## src/rtl/inst_fetch.sv

```systemverilog
// Instruction fetch stage.
// Owns the program counter and reads one instruction word at a time from
// instruction memory over a req/ack handshake. The fetched word is handed to
// the IF/ID register together with its PC and a fault flag. Branches from ID
// are applied at the next PC advance. The word already being fetched or held
// is the delay slot. A flush from ctrl redirects fetch at once. If a memory
// read is still outstanding, it is drained first.
// All outputs are registered. Each one is computed from the next-state values,
// so in every cycle it matches the state the FSM is in.
module inst_fetch #(
    parameter logic [31:0] RESET_PC = 32'h0000_0000
) (
    input  logic        clk,
    input  logic        rst,
    input  logic [5:0]  stall,
    input  logic        flush,
    input  logic [31:0] new_pc,
    input  logic        branch_flag,
    input  logic [31:0] branch_target,
    output logic        imem_req,
    output logic [31:0] imem_addr,
    input  logic        imem_ack,
    input  logic [31:0] imem_rdata,
    input  logic        imem_err,
    output logic [31:0] if_pc,
    output logic [31:0] if_inst,
    output logic        if_pc_invalid,
    output logic        stallreq_if
);

    typedef enum logic [1:0] {
        ST_IDLE  = 2'd0,
        ST_REQ   = 2'd1,
        ST_VALID = 2'd2,
        ST_DRAIN = 2'd3
    } state_t;

    state_t      state_r,      state_s;
    logic [31:0] pc_r,         pc_s;
    logic [31:0] inst_buf_r,   inst_buf_s;
    logic        fault_r,      fault_s;
    logic        br_pending_r, br_pending_s;
    logic [31:0] br_target_r,  br_target_s;

    logic        imem_req_r,      out_req_s;
    logic [31:0] imem_addr_r,     out_addr_s;
    logic [31:0] if_pc_r,         out_pc_s;
    logic [31:0] if_inst_r,       out_inst_s;
    logic        if_pc_invalid_r, out_invalid_s;
    logic        stallreq_if_r,   out_stallreq_s;

    logic        advance_s;
    logic        req_live_s;
    logic        misaligned_s;

    // Only stall[0] (hold PC) affects this stage; the other bits are shared-vector spares.
    logic        unused_stall_s;
    assign unused_stall_s = ^stall[5:1];

    assign misaligned_s = (pc_r[1:0] != 2'b00);
    assign advance_s    = (state_r == ST_VALID) && !stall[0];
    // A request is on the bus in REQ with an aligned PC, and always in DRAIN.
    assign req_live_s   = ((state_r == ST_REQ) && !misaligned_s) || (state_r == ST_DRAIN);

    // State, datapath and output registers; reset drops imem_req asynchronously.
    always_ff @(posedge clk or posedge rst) begin
        if (rst) begin
            state_r         <= ST_IDLE;
            pc_r            <= RESET_PC;
            inst_buf_r      <= 32'h0000_0000;
            fault_r         <= 1'b0;
            br_pending_r    <= 1'b0;
            br_target_r     <= 32'h0000_0000;
            imem_req_r      <= 1'b0;
            imem_addr_r     <= RESET_PC;
            if_pc_r         <= RESET_PC;
            if_inst_r       <= 32'h0000_0000;
            if_pc_invalid_r <= 1'b0;
            stallreq_if_r   <= 1'b1;
        end else begin
            state_r         <= state_s;
            pc_r            <= pc_s;
            inst_buf_r      <= inst_buf_s;
            fault_r         <= fault_s;
            br_pending_r    <= br_pending_s;
            br_target_r     <= br_target_s;
            imem_req_r      <= out_req_s;
            imem_addr_r     <= out_addr_s;
            if_pc_r         <= out_pc_s;
            if_inst_r       <= out_inst_s;
            if_pc_invalid_r <= out_invalid_s;
            stallreq_if_r   <= out_stallreq_s;
        end
    end

    // Next-state logic: flush overrides everything; branches are latched unless applied by an advance.
    always_comb begin
        state_s      = state_r;
        pc_s         = pc_r;
        inst_buf_s   = inst_buf_r;
        fault_s      = fault_r;
        br_pending_s = br_pending_r;
        br_target_s  = br_target_r;

        if (flush) begin
            pc_s         = new_pc;
            br_pending_s = 1'b0;
            fault_s      = 1'b0;
            case (state_r)
                ST_IDLE:  state_s = ST_REQ;
                ST_VALID: state_s = ST_REQ;
                ST_REQ: begin
                    if (req_live_s && !imem_ack) begin
                        state_s = ST_DRAIN;
                    end else begin
                        state_s = ST_REQ;
                    end
                end
                ST_DRAIN: begin
                    if (imem_ack) begin
                        state_s = ST_REQ;
                    end else begin
                        state_s = ST_DRAIN;
                    end
                end
                default:  state_s = ST_IDLE;
            endcase
        end else begin
            if (branch_flag && !advance_s) begin
                br_target_s  = branch_target;
                br_pending_s = 1'b1;
            end else begin
                br_target_s  = br_target_r;
            end

            case (state_r)
                ST_IDLE: begin
                    state_s = ST_REQ;
                end
                ST_REQ: begin
                    if (misaligned_s) begin
                        inst_buf_s = 32'h0000_0000;
                        fault_s    = 1'b1;
                        state_s    = ST_VALID;
                    end else if (imem_ack) begin
                        inst_buf_s = imem_rdata;
                        fault_s    = imem_err;
                        state_s    = ST_VALID;
                    end else begin
                        state_s    = ST_REQ;
                    end
                end
                ST_VALID: begin
                    if (!stall[0]) begin
                        state_s = ST_REQ;
                        if (branch_flag) begin
                            pc_s = branch_target;
                        end else if (br_pending_r) begin
                            pc_s         = br_target_r;
                            br_pending_s = 1'b0;
                        end else begin
                            pc_s = pc_r + 32'd4;
                        end
                    end else begin
                        state_s = ST_VALID;
                    end
                end
                ST_DRAIN: begin
                    if (imem_ack) begin
                        state_s = ST_REQ;
                    end else begin
                        state_s = ST_DRAIN;
                    end
                end
                default: begin
                    state_s = ST_IDLE;
                end
            endcase
        end
    end

    // Output decode from next-state values; DRAIN keeps the abandoned request's address on the bus.
    always_comb begin
        out_req_s      = ((state_s == ST_REQ) && (pc_s[1:0] == 2'b00)) || (state_s == ST_DRAIN);
        out_pc_s       = pc_s;
        if (state_s == ST_DRAIN) begin
            out_addr_s = imem_addr_r;
        end else begin
            out_addr_s = pc_s;
        end
        if (state_s == ST_VALID) begin
            out_inst_s     = inst_buf_s;
            out_invalid_s  = fault_s;
            out_stallreq_s = 1'b0;
        end else begin
            out_inst_s     = 32'h0000_0000;
            out_invalid_s  = 1'b0;
            out_stallreq_s = 1'b1;
        end
    end

    assign imem_req      = imem_req_r;
    assign imem_addr     = imem_addr_r;
    assign if_pc         = if_pc_r;
    assign if_inst       = if_inst_r;
    assign if_pc_invalid = if_pc_invalid_r;
    assign stallreq_if   = stallreq_if_r;

endmodule

```

## config.mk

```make
export PLATFORM = asap7
export DESIGN_NAME = inst_fetch
export DESIGN_NICKNAME = d
export VERILOG_FILES = /design/src/rtl/inst_fetch.sv
export SDC_FILE = /design/constraint.sdc
export NUM_CORES = 1
export LEC_CHECK = 0
export ABC_CLOCK_PERIOD_IN_PS = 1000
export BUFFER_PORTS_ARGS = -buffer_cell BUFx2_ASAP7_75t_R
export CELL_PAD_IN_SITES_DETAIL_PLACEMENT = 1
export CELL_PAD_IN_SITES_GLOBAL_PLACEMENT = 1
export CORE_ASPECT_RATIO = 1.25
export CORE_MARGIN = 2
export CORE_UTILIZATION = 30
export CORNER = TC
export CTS_CLUSTER_SIZE = 20
export DETAILED_ROUTE_END_ITERATION = 10
export PLACE_DENSITY_LB_ADDON = 0.12
export SLEW_MARGIN = 20
export SYNTH_ARGS = -nofsm -noshare
export SYNTH_HDL_FRONTEND = slang
export SYNTH_SLANG_ARGS = --single-unit
```

## constraint.sdc

```tcl
# times in ps, capacitances in fF
create_clock -name clk -period 1000 [get_ports clk]
set_clock_uncertainty 5 [all_clocks]
set_input_delay 300 -clock clk [delete_from_list [all_inputs] [get_ports clk]]
set_output_delay 300 -clock clk [all_outputs]
set_load 2 [all_outputs]
```

==> results.txt, run 1 <==
----------------------------------------------------
[Outcome]
  Run status ... complete, no violations

[Logic synthesis]
  Top cell types by occurrence after synthesis ... DFFASRHQNx1_ASAP7_75t_R, INVx1_ASAP7_75t_R, OA21x2_ASAP7_75t_R
  Fraction of the yosys area taken by sequential cells ... 51.5%
  Most repeated cell in the gate-level netlist after synthesis ... DFFASRHQNx1_ASAP7_75t_R
  Synth Instances ... 837
  Prevailing post-synth register cell ... DFFASRHQNx1_ASAP7_75t_R
  Cell variety after synth ... 35
  Area fraction of the dominant cell type after synthesis ... 51.5%
  Cell Area, Synth ... 123 µm²
  Dominant cells by area after synthesis ... DFFASRHQNx1_ASAP7_75t_R, OA21x2_ASAP7_75t_R, INVx1_ASAP7_75t_R
  Total of warnings raised by yosys ... 1
  Register bit count reported by yosys ... 167
  Cell type with the highest aggregate area in the netlist ... DFFASRHQNx1_ASAP7_75t_R
  Average footprint of a synthesized cell ... 0.147 µm²
  Post-synthesis async set-or-reset flop share ... 100%

[Route]
  Avg WL per Cell ... 2.59 µm
  Length of routed wiring on M2 ... 1480 µm
  Antenna Violating Nets Remaining ... 0
  Number of DRC markers after the initial detailed-route iteration ... 115
  Wire length on M4 ... 325 µm
  M3 WL post-DR ... 1540 µm
  Number of vias per cell ... 6.55
  Pre-Repair DR Iteration Count ... 4
  Final routed DRC violation total ... 0
  Routed wire length ... 3500 µm
  Count of vias placed by the detailed router ... 8855

[Clock network]
  Max Root-Sink Buffers ... 2
  Number of setup buffers added after CTS ... 0
  CTS tree ... done
  Clock Tree Root ... BUFx8_ASAP7_75t_R
  Total number of clock tree sinks ... 167
  Clock-pin transition on the worst setup and hold timing paths ... 13 ps
  Hold_buf cts ... 0
  Maximum level of the CTS H-tree ... 4
  Post-CTS resize count ... 0
  CTS buffer count ... 17
  Skew-Pair Late Insertion Delay ... 82 ps

[Power and ir drop]
  Static Leak ... 103 nW
  Power per Cell Area ... 4120 nW/µm²
  Peak supply drop ... 1500 µV

[Global routing]
  First-pass GRT wire length ... 5100 µm
  Leftover overflow at the end of global routing ... 0
  Total global routing track utilization ... 7.07%
  Largest net degree at the start of global routing ... 94
  Number of global-route vias before repair ... 8110

[Finish]
  Layout cell share with drive strength beyond 1 ... 36.6%
  Final core utilization ... 37.9%
  Syn-to-layout area delta ... 24.7%
  Antenna cell count ... 0
  Sequential standard cell area ... 63.3 µm²
  Number of fill cells ... 2441
  Area used by multi-input combinational logic ... 48.3 µm²
  Count of nets after finishing ... 1281

[STA]
  Total count of max-transition violations in the final report ... 0
  Final worst path period share ... 62.6%
  Slew HR ... 31.4%
  Setup TNS Final ... 0 ps
  Setup repair after global routing missed its margin ... false
  Worst Hold Margin ... 64.6 ps
  Transition at the pin with the smallest max-transition slack ... 220 ps
  Tmin final ... 626 ps
  Final Hold Fails ... 0
  Max frequency ... 1600 MHz
  Total of endpoints with negative setup slack in the final report ... 0

[Setup path]
  CP Capture Type ... register
  Type of the setup path with the least slack ... primary input to register
  Data required time at the worst endpoint ... 1043 ps
  Max stage delay on crit path ... 75 ps
  Startpoint kind of the worst setup timing path ... primary input
  Master of the slowest instance on the critical path ... NAND2x1_ASAP7_75t_R
  Arrival @ worst endpoint ... 669 ps
  Ordered list of cells on the worst path ... BUFx2 -> INVx1 -> BUFx3 -> NAND2x1 -> AO21x1 -> OA211x2 -> AOI21x1 -> OR3x1 -> NAND2x1
  Crit-path max FO ... 35
  Cell mode on critical path ... NAND2x1_ASAP7_75t_R

[Floorplan]
  Die H ... 26.6 µm
  Die extent in x ... 22.1 µm
  Placeable Area ... 404 µm²
  Initial standard-cell utilization of the core ... 30.4%
  Count of pins on the block boundary ... 207
  Number of placement rows ... 83
  Die area ... 589 µm²

[Placement]
  Number of buffers inserted by port buffering ... 201
  Final HPWL from detailed placement ... 2540 µm
  Final RePlAce weighted congestion ... 0.554

[Min path]
  Class of the tightest hold or removal check ... register to register

[Flow run]
  Number of violations of the max-capacitance limit ... 0

----------------------------------------------------
-- per-layer routing --
layer	GRT usage [%]	share of wire, %
M2	16.8	42
M3	12.8	44
M4	3.16	9.3
M5	2.16	4.1
M6	0	0
M7	0	0
-- report_power, final --
group	switching (mW)	leakage [nW]	total (mW)	internal (mW)
Combinational	0.0986	64.5	0.183	0.0841
Sequential	0.0234	27.8	0.226	0.202
Clock	0.0915	10.7	0.223	0.132
-- cells in the final DEF, fill, tap and decap left out, types with 5 or more instances in the layout --
master	instances
BUFx2_ASAP7_75t_R	202
DFFASRHQNx1_ASAP7_75t_R	167
TIEHIx1_ASAP7_75t_R	167
INVx1_ASAP7_75t_R	151
OA21x2_ASAP7_75t_R	70
AND2x2_ASAP7_75t_R	62
AO21x1_ASAP7_75t_R	53
NAND2x1_ASAP7_75t_R	47
AO22x1_ASAP7_75t_R	38
OR3x1_ASAP7_75t_R	35
OA211x2_ASAP7_75t_R	21
OAI21x1_ASAP7_75t_R	16
BUFx16f_ASAP7_75t_R	16
OR4x1_ASAP7_75t_R	15
NOR2x1_ASAP7_75t_R	15
AO221x1_ASAP7_75t_R	12
XNOR2x2_ASAP7_75t_R	11
AOI21x1_ASAP7_75t_R	9
OR2x2_ASAP7_75t_R	8
OA22x2_ASAP7_75t_R	8
INVx4_ASAP7_75t_R	8
AND3x1_ASAP7_75t_R	6
BUFx3_ASAP7_75t_R	6
OR5x1_ASAP7_75t_R	5
AOI211x1_ASAP7_75t_R	5
AO22x2_ASAP7_75t_R	5
-- state kept, by name, indices dropped and copies added, names as in the netlist --
register and cells:
if_pc_invalid 1, br_pending_r 1, br_target_r 32, imem_addr 32, state_r 2, imem_req 1, if_pc 32, stallreq_if 1
if_inst 32, fault_r 1, inst_buf_r 32
-- stage by stage --
step	setup WS (ps)	cells	power (mW)	cell area, µm²
after floorplan	60.2	1003	0.364	130
after global placement	299	1318	0.414	146
after detailed placement	302	1318	0.414	146
after CTS	376	1350	0.640	153
after global routing	357	1352	0.655	153
final	374	1352	0.631	153
-- logic make-up (layout without fill, tap and decap cells) --
| logic type | count (synthesis) | after routing | synth area share [%] |
|---|---|---|---|
| adder cells (fa/ha/maj) | 1 | 1 | 0.107 |
| other | 1 | 167 | 0.0356 |
| AO/OA/AOI/OAI | 244 | 244 | 22.7 |
| flip-flops | 167 | 167 | 51.5 |
| AND/OR/NAND/NOR | 197 | 197 | 14.5 |
| buffers and inverters | 212 | 395 | 9.15 |
| XOR/XNOR | 15 | 15 | 2.00 |
-- worst max-delay path, delay by kind of cell --
kind / cells / cell delay (ps)
AOI/OAI and AO/OA: 3 / 72
buffers and inverters: 3 / 154
and+or+nand+nor: 3 / 126
-- final timing paths --
path | start | end | slack, ps | cells past startpoint
worst max-delay path | branch_flag | imem_req | 374 | 9
worst min-delay path | inst_buf_r[28] | inst_buf_r[28] | 65 | 2
worst max register to register | if_pc[2] | imem_addr[26] | 557 | 7
worst min register to register | inst_buf_r[28] | inst_buf_r[28] | 65 | 2
max in group asynchronous | rst | br_target_r[31] | 588 | 3
min in group asynchronous | rst | if_inst[6] | 234 | 2
-- cell type report --
type	count	share of cell area, %
clock buffer	21	3.89
sequential	167	41.3
inverter	152	4.37
multi-input combinational	457	31.5
clock inverter	11	0.704
tie	167	4.77
tap	166	3.16
timing repair buffer	211	10.3
Note: power is estimated with default switching activity, not from simulation.
==> run 2, diff against run 1 <==
ABC_CLOCK_PERIOD_IN_PS = 510   (was 1000)
clock period = 510 ps   (was 1000 ps; I/O delays follow)
==> results.txt, run 2 (synthesis gave the netlist of run 1 again) <==
----------------------------------------------------
[Finish]
  Non-filler cells in the finished layout ... 1362 (+0.74%)
  Top library cells by usage in the layout, fill and taps aside ... BUFx2_ASAP7_75t_R, DFFASRHQNx1_ASAP7_75t_R, TIEHIx1_ASAP7_75t_R, INVx1_ASAP7_75t_R, OA21x2_ASAP7_75t_R
  Syn-to-layout area delta ... 26.1%
  Layout cell share with drive strength beyond 1 ... 37.1% (+0.53 points)
  Antenna cell count ... 0 (unchanged)
  Most frequent standard cell in the layout excluding fill and tap cells ... BUFx2_ASAP7_75t_R
  Count of nets after finishing ... 1291 (+0.78%)

[Setup path]
  Crit-path max FO ... 11 (-69%)
  CP Capture Type ... register
  Type of the setup path with the least slack ... register to register
  Arrival @ worst endpoint ... 460 ps (-209 ps)
  Startpoint kind of the worst setup timing path ... register
  Data required time at the worst endpoint ... 564 ps (-479 ps)

[Floorplan]
  Initial standard-cell utilization of the core ... 30.4% (unchanged)
  Die area ... 589 µm² (unchanged)
  Die H ... 26.6 µm (unchanged)
  Placeable Area ... 404 µm² (unchanged)
  Die extent in x ... 22.1 µm (unchanged)
  Number of placement rows ... 83 (unchanged)
  Count of pins on the block boundary ... 207 (unchanged)

[Clock network]
  Hold_buf cts ... 0 (unchanged)
  CTS buffer count ... 17 (unchanged)
  Skew-Pair Late Insertion Delay ... 81 ps (about the same)
  Maximum level of the CTS H-tree ... 4 (unchanged)
  Number of setup buffers added after CTS ... 0 (unchanged)
  Max Root-Sink Buffers ... 2 (unchanged)
  Total number of clock tree sinks ... 167 (unchanged)
  Clock-pin transition on the worst setup and hold timing paths ... 13 ps (about the same)
  CTS tree ... done
  Clock Tree Root ... BUFx8_ASAP7_75t_R
  Post-CTS resize count ... 0 (unchanged)

[STA]
  Worst Hold Margin ... 64.2 ps (-0.307 ps)
  Max frequency ... 2460 MHz
  Total of endpoints with negative setup slack in the final report ... 0 (unchanged)
  Transition at the pin with the smallest max-transition slack ... 137 ps (-82.6 ps)
  Total count of max-transition violations in the final report ... 0 (unchanged)
  Worst setup slack after layout ... 104 ps (-270 ps)
  Final worst path period share ... 79.6%
  Setup repair after global routing missed its margin ... false
  Setup TNS Final ... 0 ps (unchanged)
  Tmin final ... 406 ps
  Slew HR ... 57.2% (+26 points)
  Final Hold Fails ... 0 (unchanged)

[Placement]
  Final RePlAce weighted congestion ... 0.564 (+1.7%)
  Minimum setup slack after placement ... 67.9 ps (-234 ps)
  Number of buffers inserted by port buffering ... 201 (unchanged)
  Final HPWL from detailed placement ... 2610 µm (+2.4%)
  Placed cells ... 1329 (+0.83%)

[Route]
  Antenna Violating Nets Remaining ... 0 (unchanged)
  M3 WL post-DR ... 1550 µm (+0.71%)
  Routed wire length ... 3470 µm (-0.72%)
  Length of routed wiring on M2 ... 1470 µm (-0.81%)
  Highest signal layer in the routed design ... M5
  Final routed DRC violation total ... 0 (unchanged)
  Number of vias per cell ... 6.47 (-1.2%)
  Wire length on M4 ... 322 µm (-0.92%)
  Pre-Repair DR Iteration Count ... 4 (unchanged)
  Avg WL per Cell ... 2.55 µm (-1.4%)
  Count of vias placed by the detailed router ... 8815 (-0.45%)
  Number of DRC markers after the initial detailed-route iteration ... 199 (+73%)

[Min path]
  Class of the tightest hold or removal check ... register to register

[Outcome]
  Run status ... complete, no violations

[Global routing]
  Largest net degree at the start of global routing ... 84 (-11%)
  Leftover overflow at the end of global routing ... 0 (unchanged)
  Number of global-route vias before repair ... 8184 (+0.91%)
  First-pass GRT wire length ... 5120 µm (+0.51%)
  Total global routing track utilization ... 7.11% (+0.035 points)

[Power and ir drop]
  Static Leak ... 105 nW (+2.0%)
  Power per Cell Area ... 7980 nW/µm² (+94%)
  Peak supply drop ... 3520 µV (+130%)

[Flow run]
  Number of violations of the max-capacitance limit ... 0 (unchanged)

----------------------------------------------------
run 2: layout make-up:
class / instances / area (µm²)
Multi-Input combinational cell: 457 / 48.3
Clock inverter: 11 / 1.47
Fill cell: 2430 / 249
Clock buffer: 21 / 5.86
Sequential cell: 167 / 63.3
Tie cell: 167 / 7.30
Timing Repair Buffer: 221 / 17.2
Tap cell: 166 / 4.84
Inverter: 152 / 6.71
run 2: power breakdown:
part	internal, mW	switching (mW)
clock	0.253	0.179
combinational	0.169	0.195
sequential	0.396	0.0443
run 2: final timing paths:
kind                                     start             end  slack [ps]  cells after the start
worst min-delay path            inst_buf_r[19]  inst_buf_r[19]          64                      2
max in group asynchronous                  rst     stallreq_if         296                      3
worst min register to register  inst_buf_r[19]  inst_buf_r[19]          64                      2
min in group asynchronous                  rst  inst_buf_r[10]          76                      2
worst max-delay path                  if_pc[2]   imem_addr[23]         104                      7
worst max register to register        if_pc[2]   imem_addr[23]         104                      7
run 2: critical path: stages (launching register included):
cell and delay (ps):
DFFASRHQNx1_ASAP7_75t_R 85, OR5x1_ASAP7_75t_R 56, OR3x1_ASAP7_75t_R 65, OR3x1_ASAP7_75t_R 59
XNOR2x2_ASAP7_75t_R 37, AO221x1_ASAP7_75t_R 28, AO22x2_ASAP7_75t_R 25, AO21x1_ASAP7_75t_R 19
run 2: routing by layer:
metal / global-route usage, % / vias up
M7: 0 / -
M6: 0 / 0
M5: 1.93 / 0
M4: 3.17 / 107
M3: 13.1 / 417
M2: 16.8 / 5015
M1: - / 3276
run 2: metrics by stage:
stage | utilization, % | cell area [µm²] | total power, mW
after floorplan | - | 130 | 0.713
after global placement | 36.4 | 147 | 0.816
after detailed placement | 36.4 | 147 | 0.817
after CTS | 38.2 | 155 | 1.25
after global routing | 38.3 | 155 | 1.29
final | 38.3 | 155 | 1.24
==> run 3, diff against run 2 <==
ABC_CLOCK_PERIOD_IN_PS = 410   (was 510)
clock period = 410 ps   (was 510 ps; I/O delays follow)
==> results.txt, run 3 (synthesis gave the netlist of run 1 again) <==
----------------------------------------------------
[Floorplan]
  Count of pins on the block boundary ... 207 (unchanged)
  Die extent in x ... 22.1 µm (unchanged)
  Number of placement rows ... 83 (unchanged)
  Die area ... 589 µm² (unchanged)
  Die H ... 26.6 µm (unchanged)
  Placeable Area ... 404 µm² (unchanged)
  Initial standard-cell utilization of the core ... 30.4% (unchanged)

[Power and ir drop]
  Int Power ... 1.03 mW (+26%)
  Combinational group share of total power ... 30.2% (+0.8 points)
  Sequential fraction of design power ... 35.1% (-0.6 points)
  Peak supply drop ... 3670 µV (+4.5%)
  Static Leak ... 107 nW (+2.0%)
  Power per Cell Area ... 9910 nW/µm² (+24%)
  Switching power total ... 522 µW (+25%)
  Switching part of the total ... 33.7% (-0.13 points)
  Clock network fraction of total power ... 34.8% (about the same)

[Route]
  Length of routed wiring on M2 ... 1470 µm (-0.20%)
  Highest signal layer in the routed design ... M5
  Antenna Violating Nets Remaining ... 0 (unchanged)
  Number of vias per cell ... 6.51 (+0.53%)
  Wire length on M4 ... 346 µm (+7.5%)
  Routed wire length ... 3510 µm (+1.2%)
  M3 WL post-DR ... 1570 µm (+0.84%)
  Final routed DRC violation total ... 0 (unchanged)
  Number of DRC markers after the initial detailed-route iteration ... 192 (-3.5%)
  Avg WL per Cell ... 2.55 µm (+0.14%)
  Count of vias placed by the detailed router ... 8959 (+1.6%)
  Pre-Repair DR Iteration Count ... 4 (unchanged)

[STA]
  Total count of max-transition violations in the final report ... 0 (unchanged)
  Worst Hold Margin ... 48.6 ps (-15.6 ps)
  Final worst path period share ... 94.2% (+15 points)
  Max frequency ... 2590 MHz (+5.2%)
  Worst setup slack after layout ... 23.9 ps (-79.9 ps)
  Setup repair after global routing missed its margin ... false
  Slew HR ... 47.5% (-9.7 points)
  Final Hold Fails ... 0 (unchanged)
  Transition at the pin with the smallest max-transition slack ... 168 ps (+31.1 ps)
  Tmin final ... 386 ps (-20.1 ps)
  Total of endpoints with negative setup slack in the final report ... 0 (unchanged)
  Setup TNS Final ... 0 ps (unchanged)

[Clock network]
  CTS tree ... done
  CTS buffer count ... 17 (unchanged)
  Number of setup buffers added after CTS ... 0 (unchanged)
  Clock-pin transition on the worst setup and hold timing paths ... 14 ps (about the same)
  Skew-Pair Late Insertion Delay ... 84 ps (+3 ps)
  Hold_buf cts ... 0 (unchanged)
  Total number of clock tree sinks ... 167 (unchanged)
  Clock Tree Root ... BUFx8_ASAP7_75t_R
  Post-CTS resize count ... 0 (unchanged)
  Max Root-Sink Buffers ... 2 (unchanged)
  Maximum level of the CTS H-tree ... 4 (unchanged)

[Outcome]
  Run status ... complete, no violations

[Setup path]
  Arrival @ worst endpoint ... 453 ps (-7 ps)
  CP Capture Type ... register
  Data required time at the worst endpoint ... 477 ps (-87 ps)
  Origin of the worst setup path ... if_pc[6]
  Type of the setup path with the least slack ... register to register
  Startpoint kind of the worst setup timing path ... register
  Worst R2R Start ... if_pc[6]
  Crit-path max FO ... 8 (-3)

[Finish]
  Antenna cell count ... 0 (unchanged)
  Layout cell share with drive strength beyond 1 ... 37.9% (+0.78 points)
  Count of nets after finishing ... 1307 (+1.2%)
  Final core utilization ... 38.7% (+0.39 points)
  Syn-to-layout area delta ... 27.4%
  Most frequent standard cell in the layout excluding fill and tap cells ... BUFx2_ASAP7_75t_R
  Top library cells by usage in the layout, fill and taps aside ... BUFx2_ASAP7_75t_R, DFFASRHQNx1_ASAP7_75t_R, TIEHIx1_ASAP7_75t_R, INVx1_ASAP7_75t_R, OA21x2_ASAP7_75t_R
  Post-Layout Inst Area ... 157 µm² (+1.0%)

[Global routing]
  Total global routing track utilization ... 7.19% (+0.089 points)
  Number of global-route vias before repair ... 8281 (+1.2%)
  First-pass GRT wire length ... 5160 µm (+0.76%)
  Leftover overflow at the end of global routing ... 0 (unchanged)
  Largest net degree at the start of global routing ... 57 (-32%)

[Placement]
  Number of buffers inserted by port buffering ... 201 (unchanged)
  Final RePlAce weighted congestion ... 0.561 (-0.44%)
  Placed cell areas ... 149 µm² (+1.2%)
  Minimum setup slack after placement ... 17.0 ps (-50.9 ps)
  Final HPWL from detailed placement ... 2650 µm (+1.9%)

[Flow run]
  Number of violations of the max-capacitance limit ... 0 (unchanged)

[Min path]
  Class of the tightest hold or removal check ... primary input to asynchronous set/reset pin

----------------------------------------------------
[run 3: metal layers]
metal / vias up / track usage [%]
M1: 3306 / -
M2: 5101 / 17.0
M3: 441 / 13.0
M4: 111 / 3.13
M5: 0 / 2.32
M6: 0 / 0
M7: - / 0
[run 3: path summary, 6_finish.rpt]
kind | depth (start not counted) | slack (ps) | endpoint
max | 8 | 24 | imem_addr[18]
min | 2 | 49 | imem_addr[22]
max reg2reg | 8 | 24 | imem_addr[18]
min reg2reg | 2 | 64 | inst_buf_r[22]
max in group asynchronous | 3 | 231 | inst_buf_r[30]
min in group clk | 2 | 55 | inst_buf_r[22]
[run 3: final cells by class]
class | instances | area [µm²]
Clock buffer | 20 | 5.86
Clock inverter | 11 | 1.71
Fill cell | 2488 | 248
Inverter | 152 | 6.71
Multi-Input combinational cell | 457 | 48.3
Sequential cell | 167 | 63.3
Tap cell | 166 | 4.84
Tie cell | 167 | 7.30
Timing Repair Buffer | 237 | 18.5
[run 3: stage by stage]
step,power (mW),std cells
finish,1.55,1377
global placement,1.03,1346
detailed placement,1.03,1346
floorplan,0.886,1003
CTS,1.57,1377
global route,1.61,1377
[run 3: power by group through the flow]
stage	Clock, mW	Sequential [mW]	Combinational [mW]
global placement	0	0.552	0.474
finish	0.539	0.544	0.468
global route	0.564	0.549	0.500
detailed placement	0	0.552	0.476
floorplan	0	0.547	0.340
CTS	0.549	0.544	0.478
[run 3: critical path, stage by stage, from the launching register on]
cell	delay [ps]
DFFASRHQNx1_ASAP7_75t_R	71
OR5x1_ASAP7_75t_R	59
BUFx3_ASAP7_75t_R	33
OR4x1_ASAP7_75t_R	58
OR3x1_ASAP7_75t_R	40
AND2x2_ASAP7_75t_R	23
OA211x2_ASAP7_75t_R	30
AO221x1_ASAP7_75t_R	34
AO21x2_ASAP7_75t_R	25
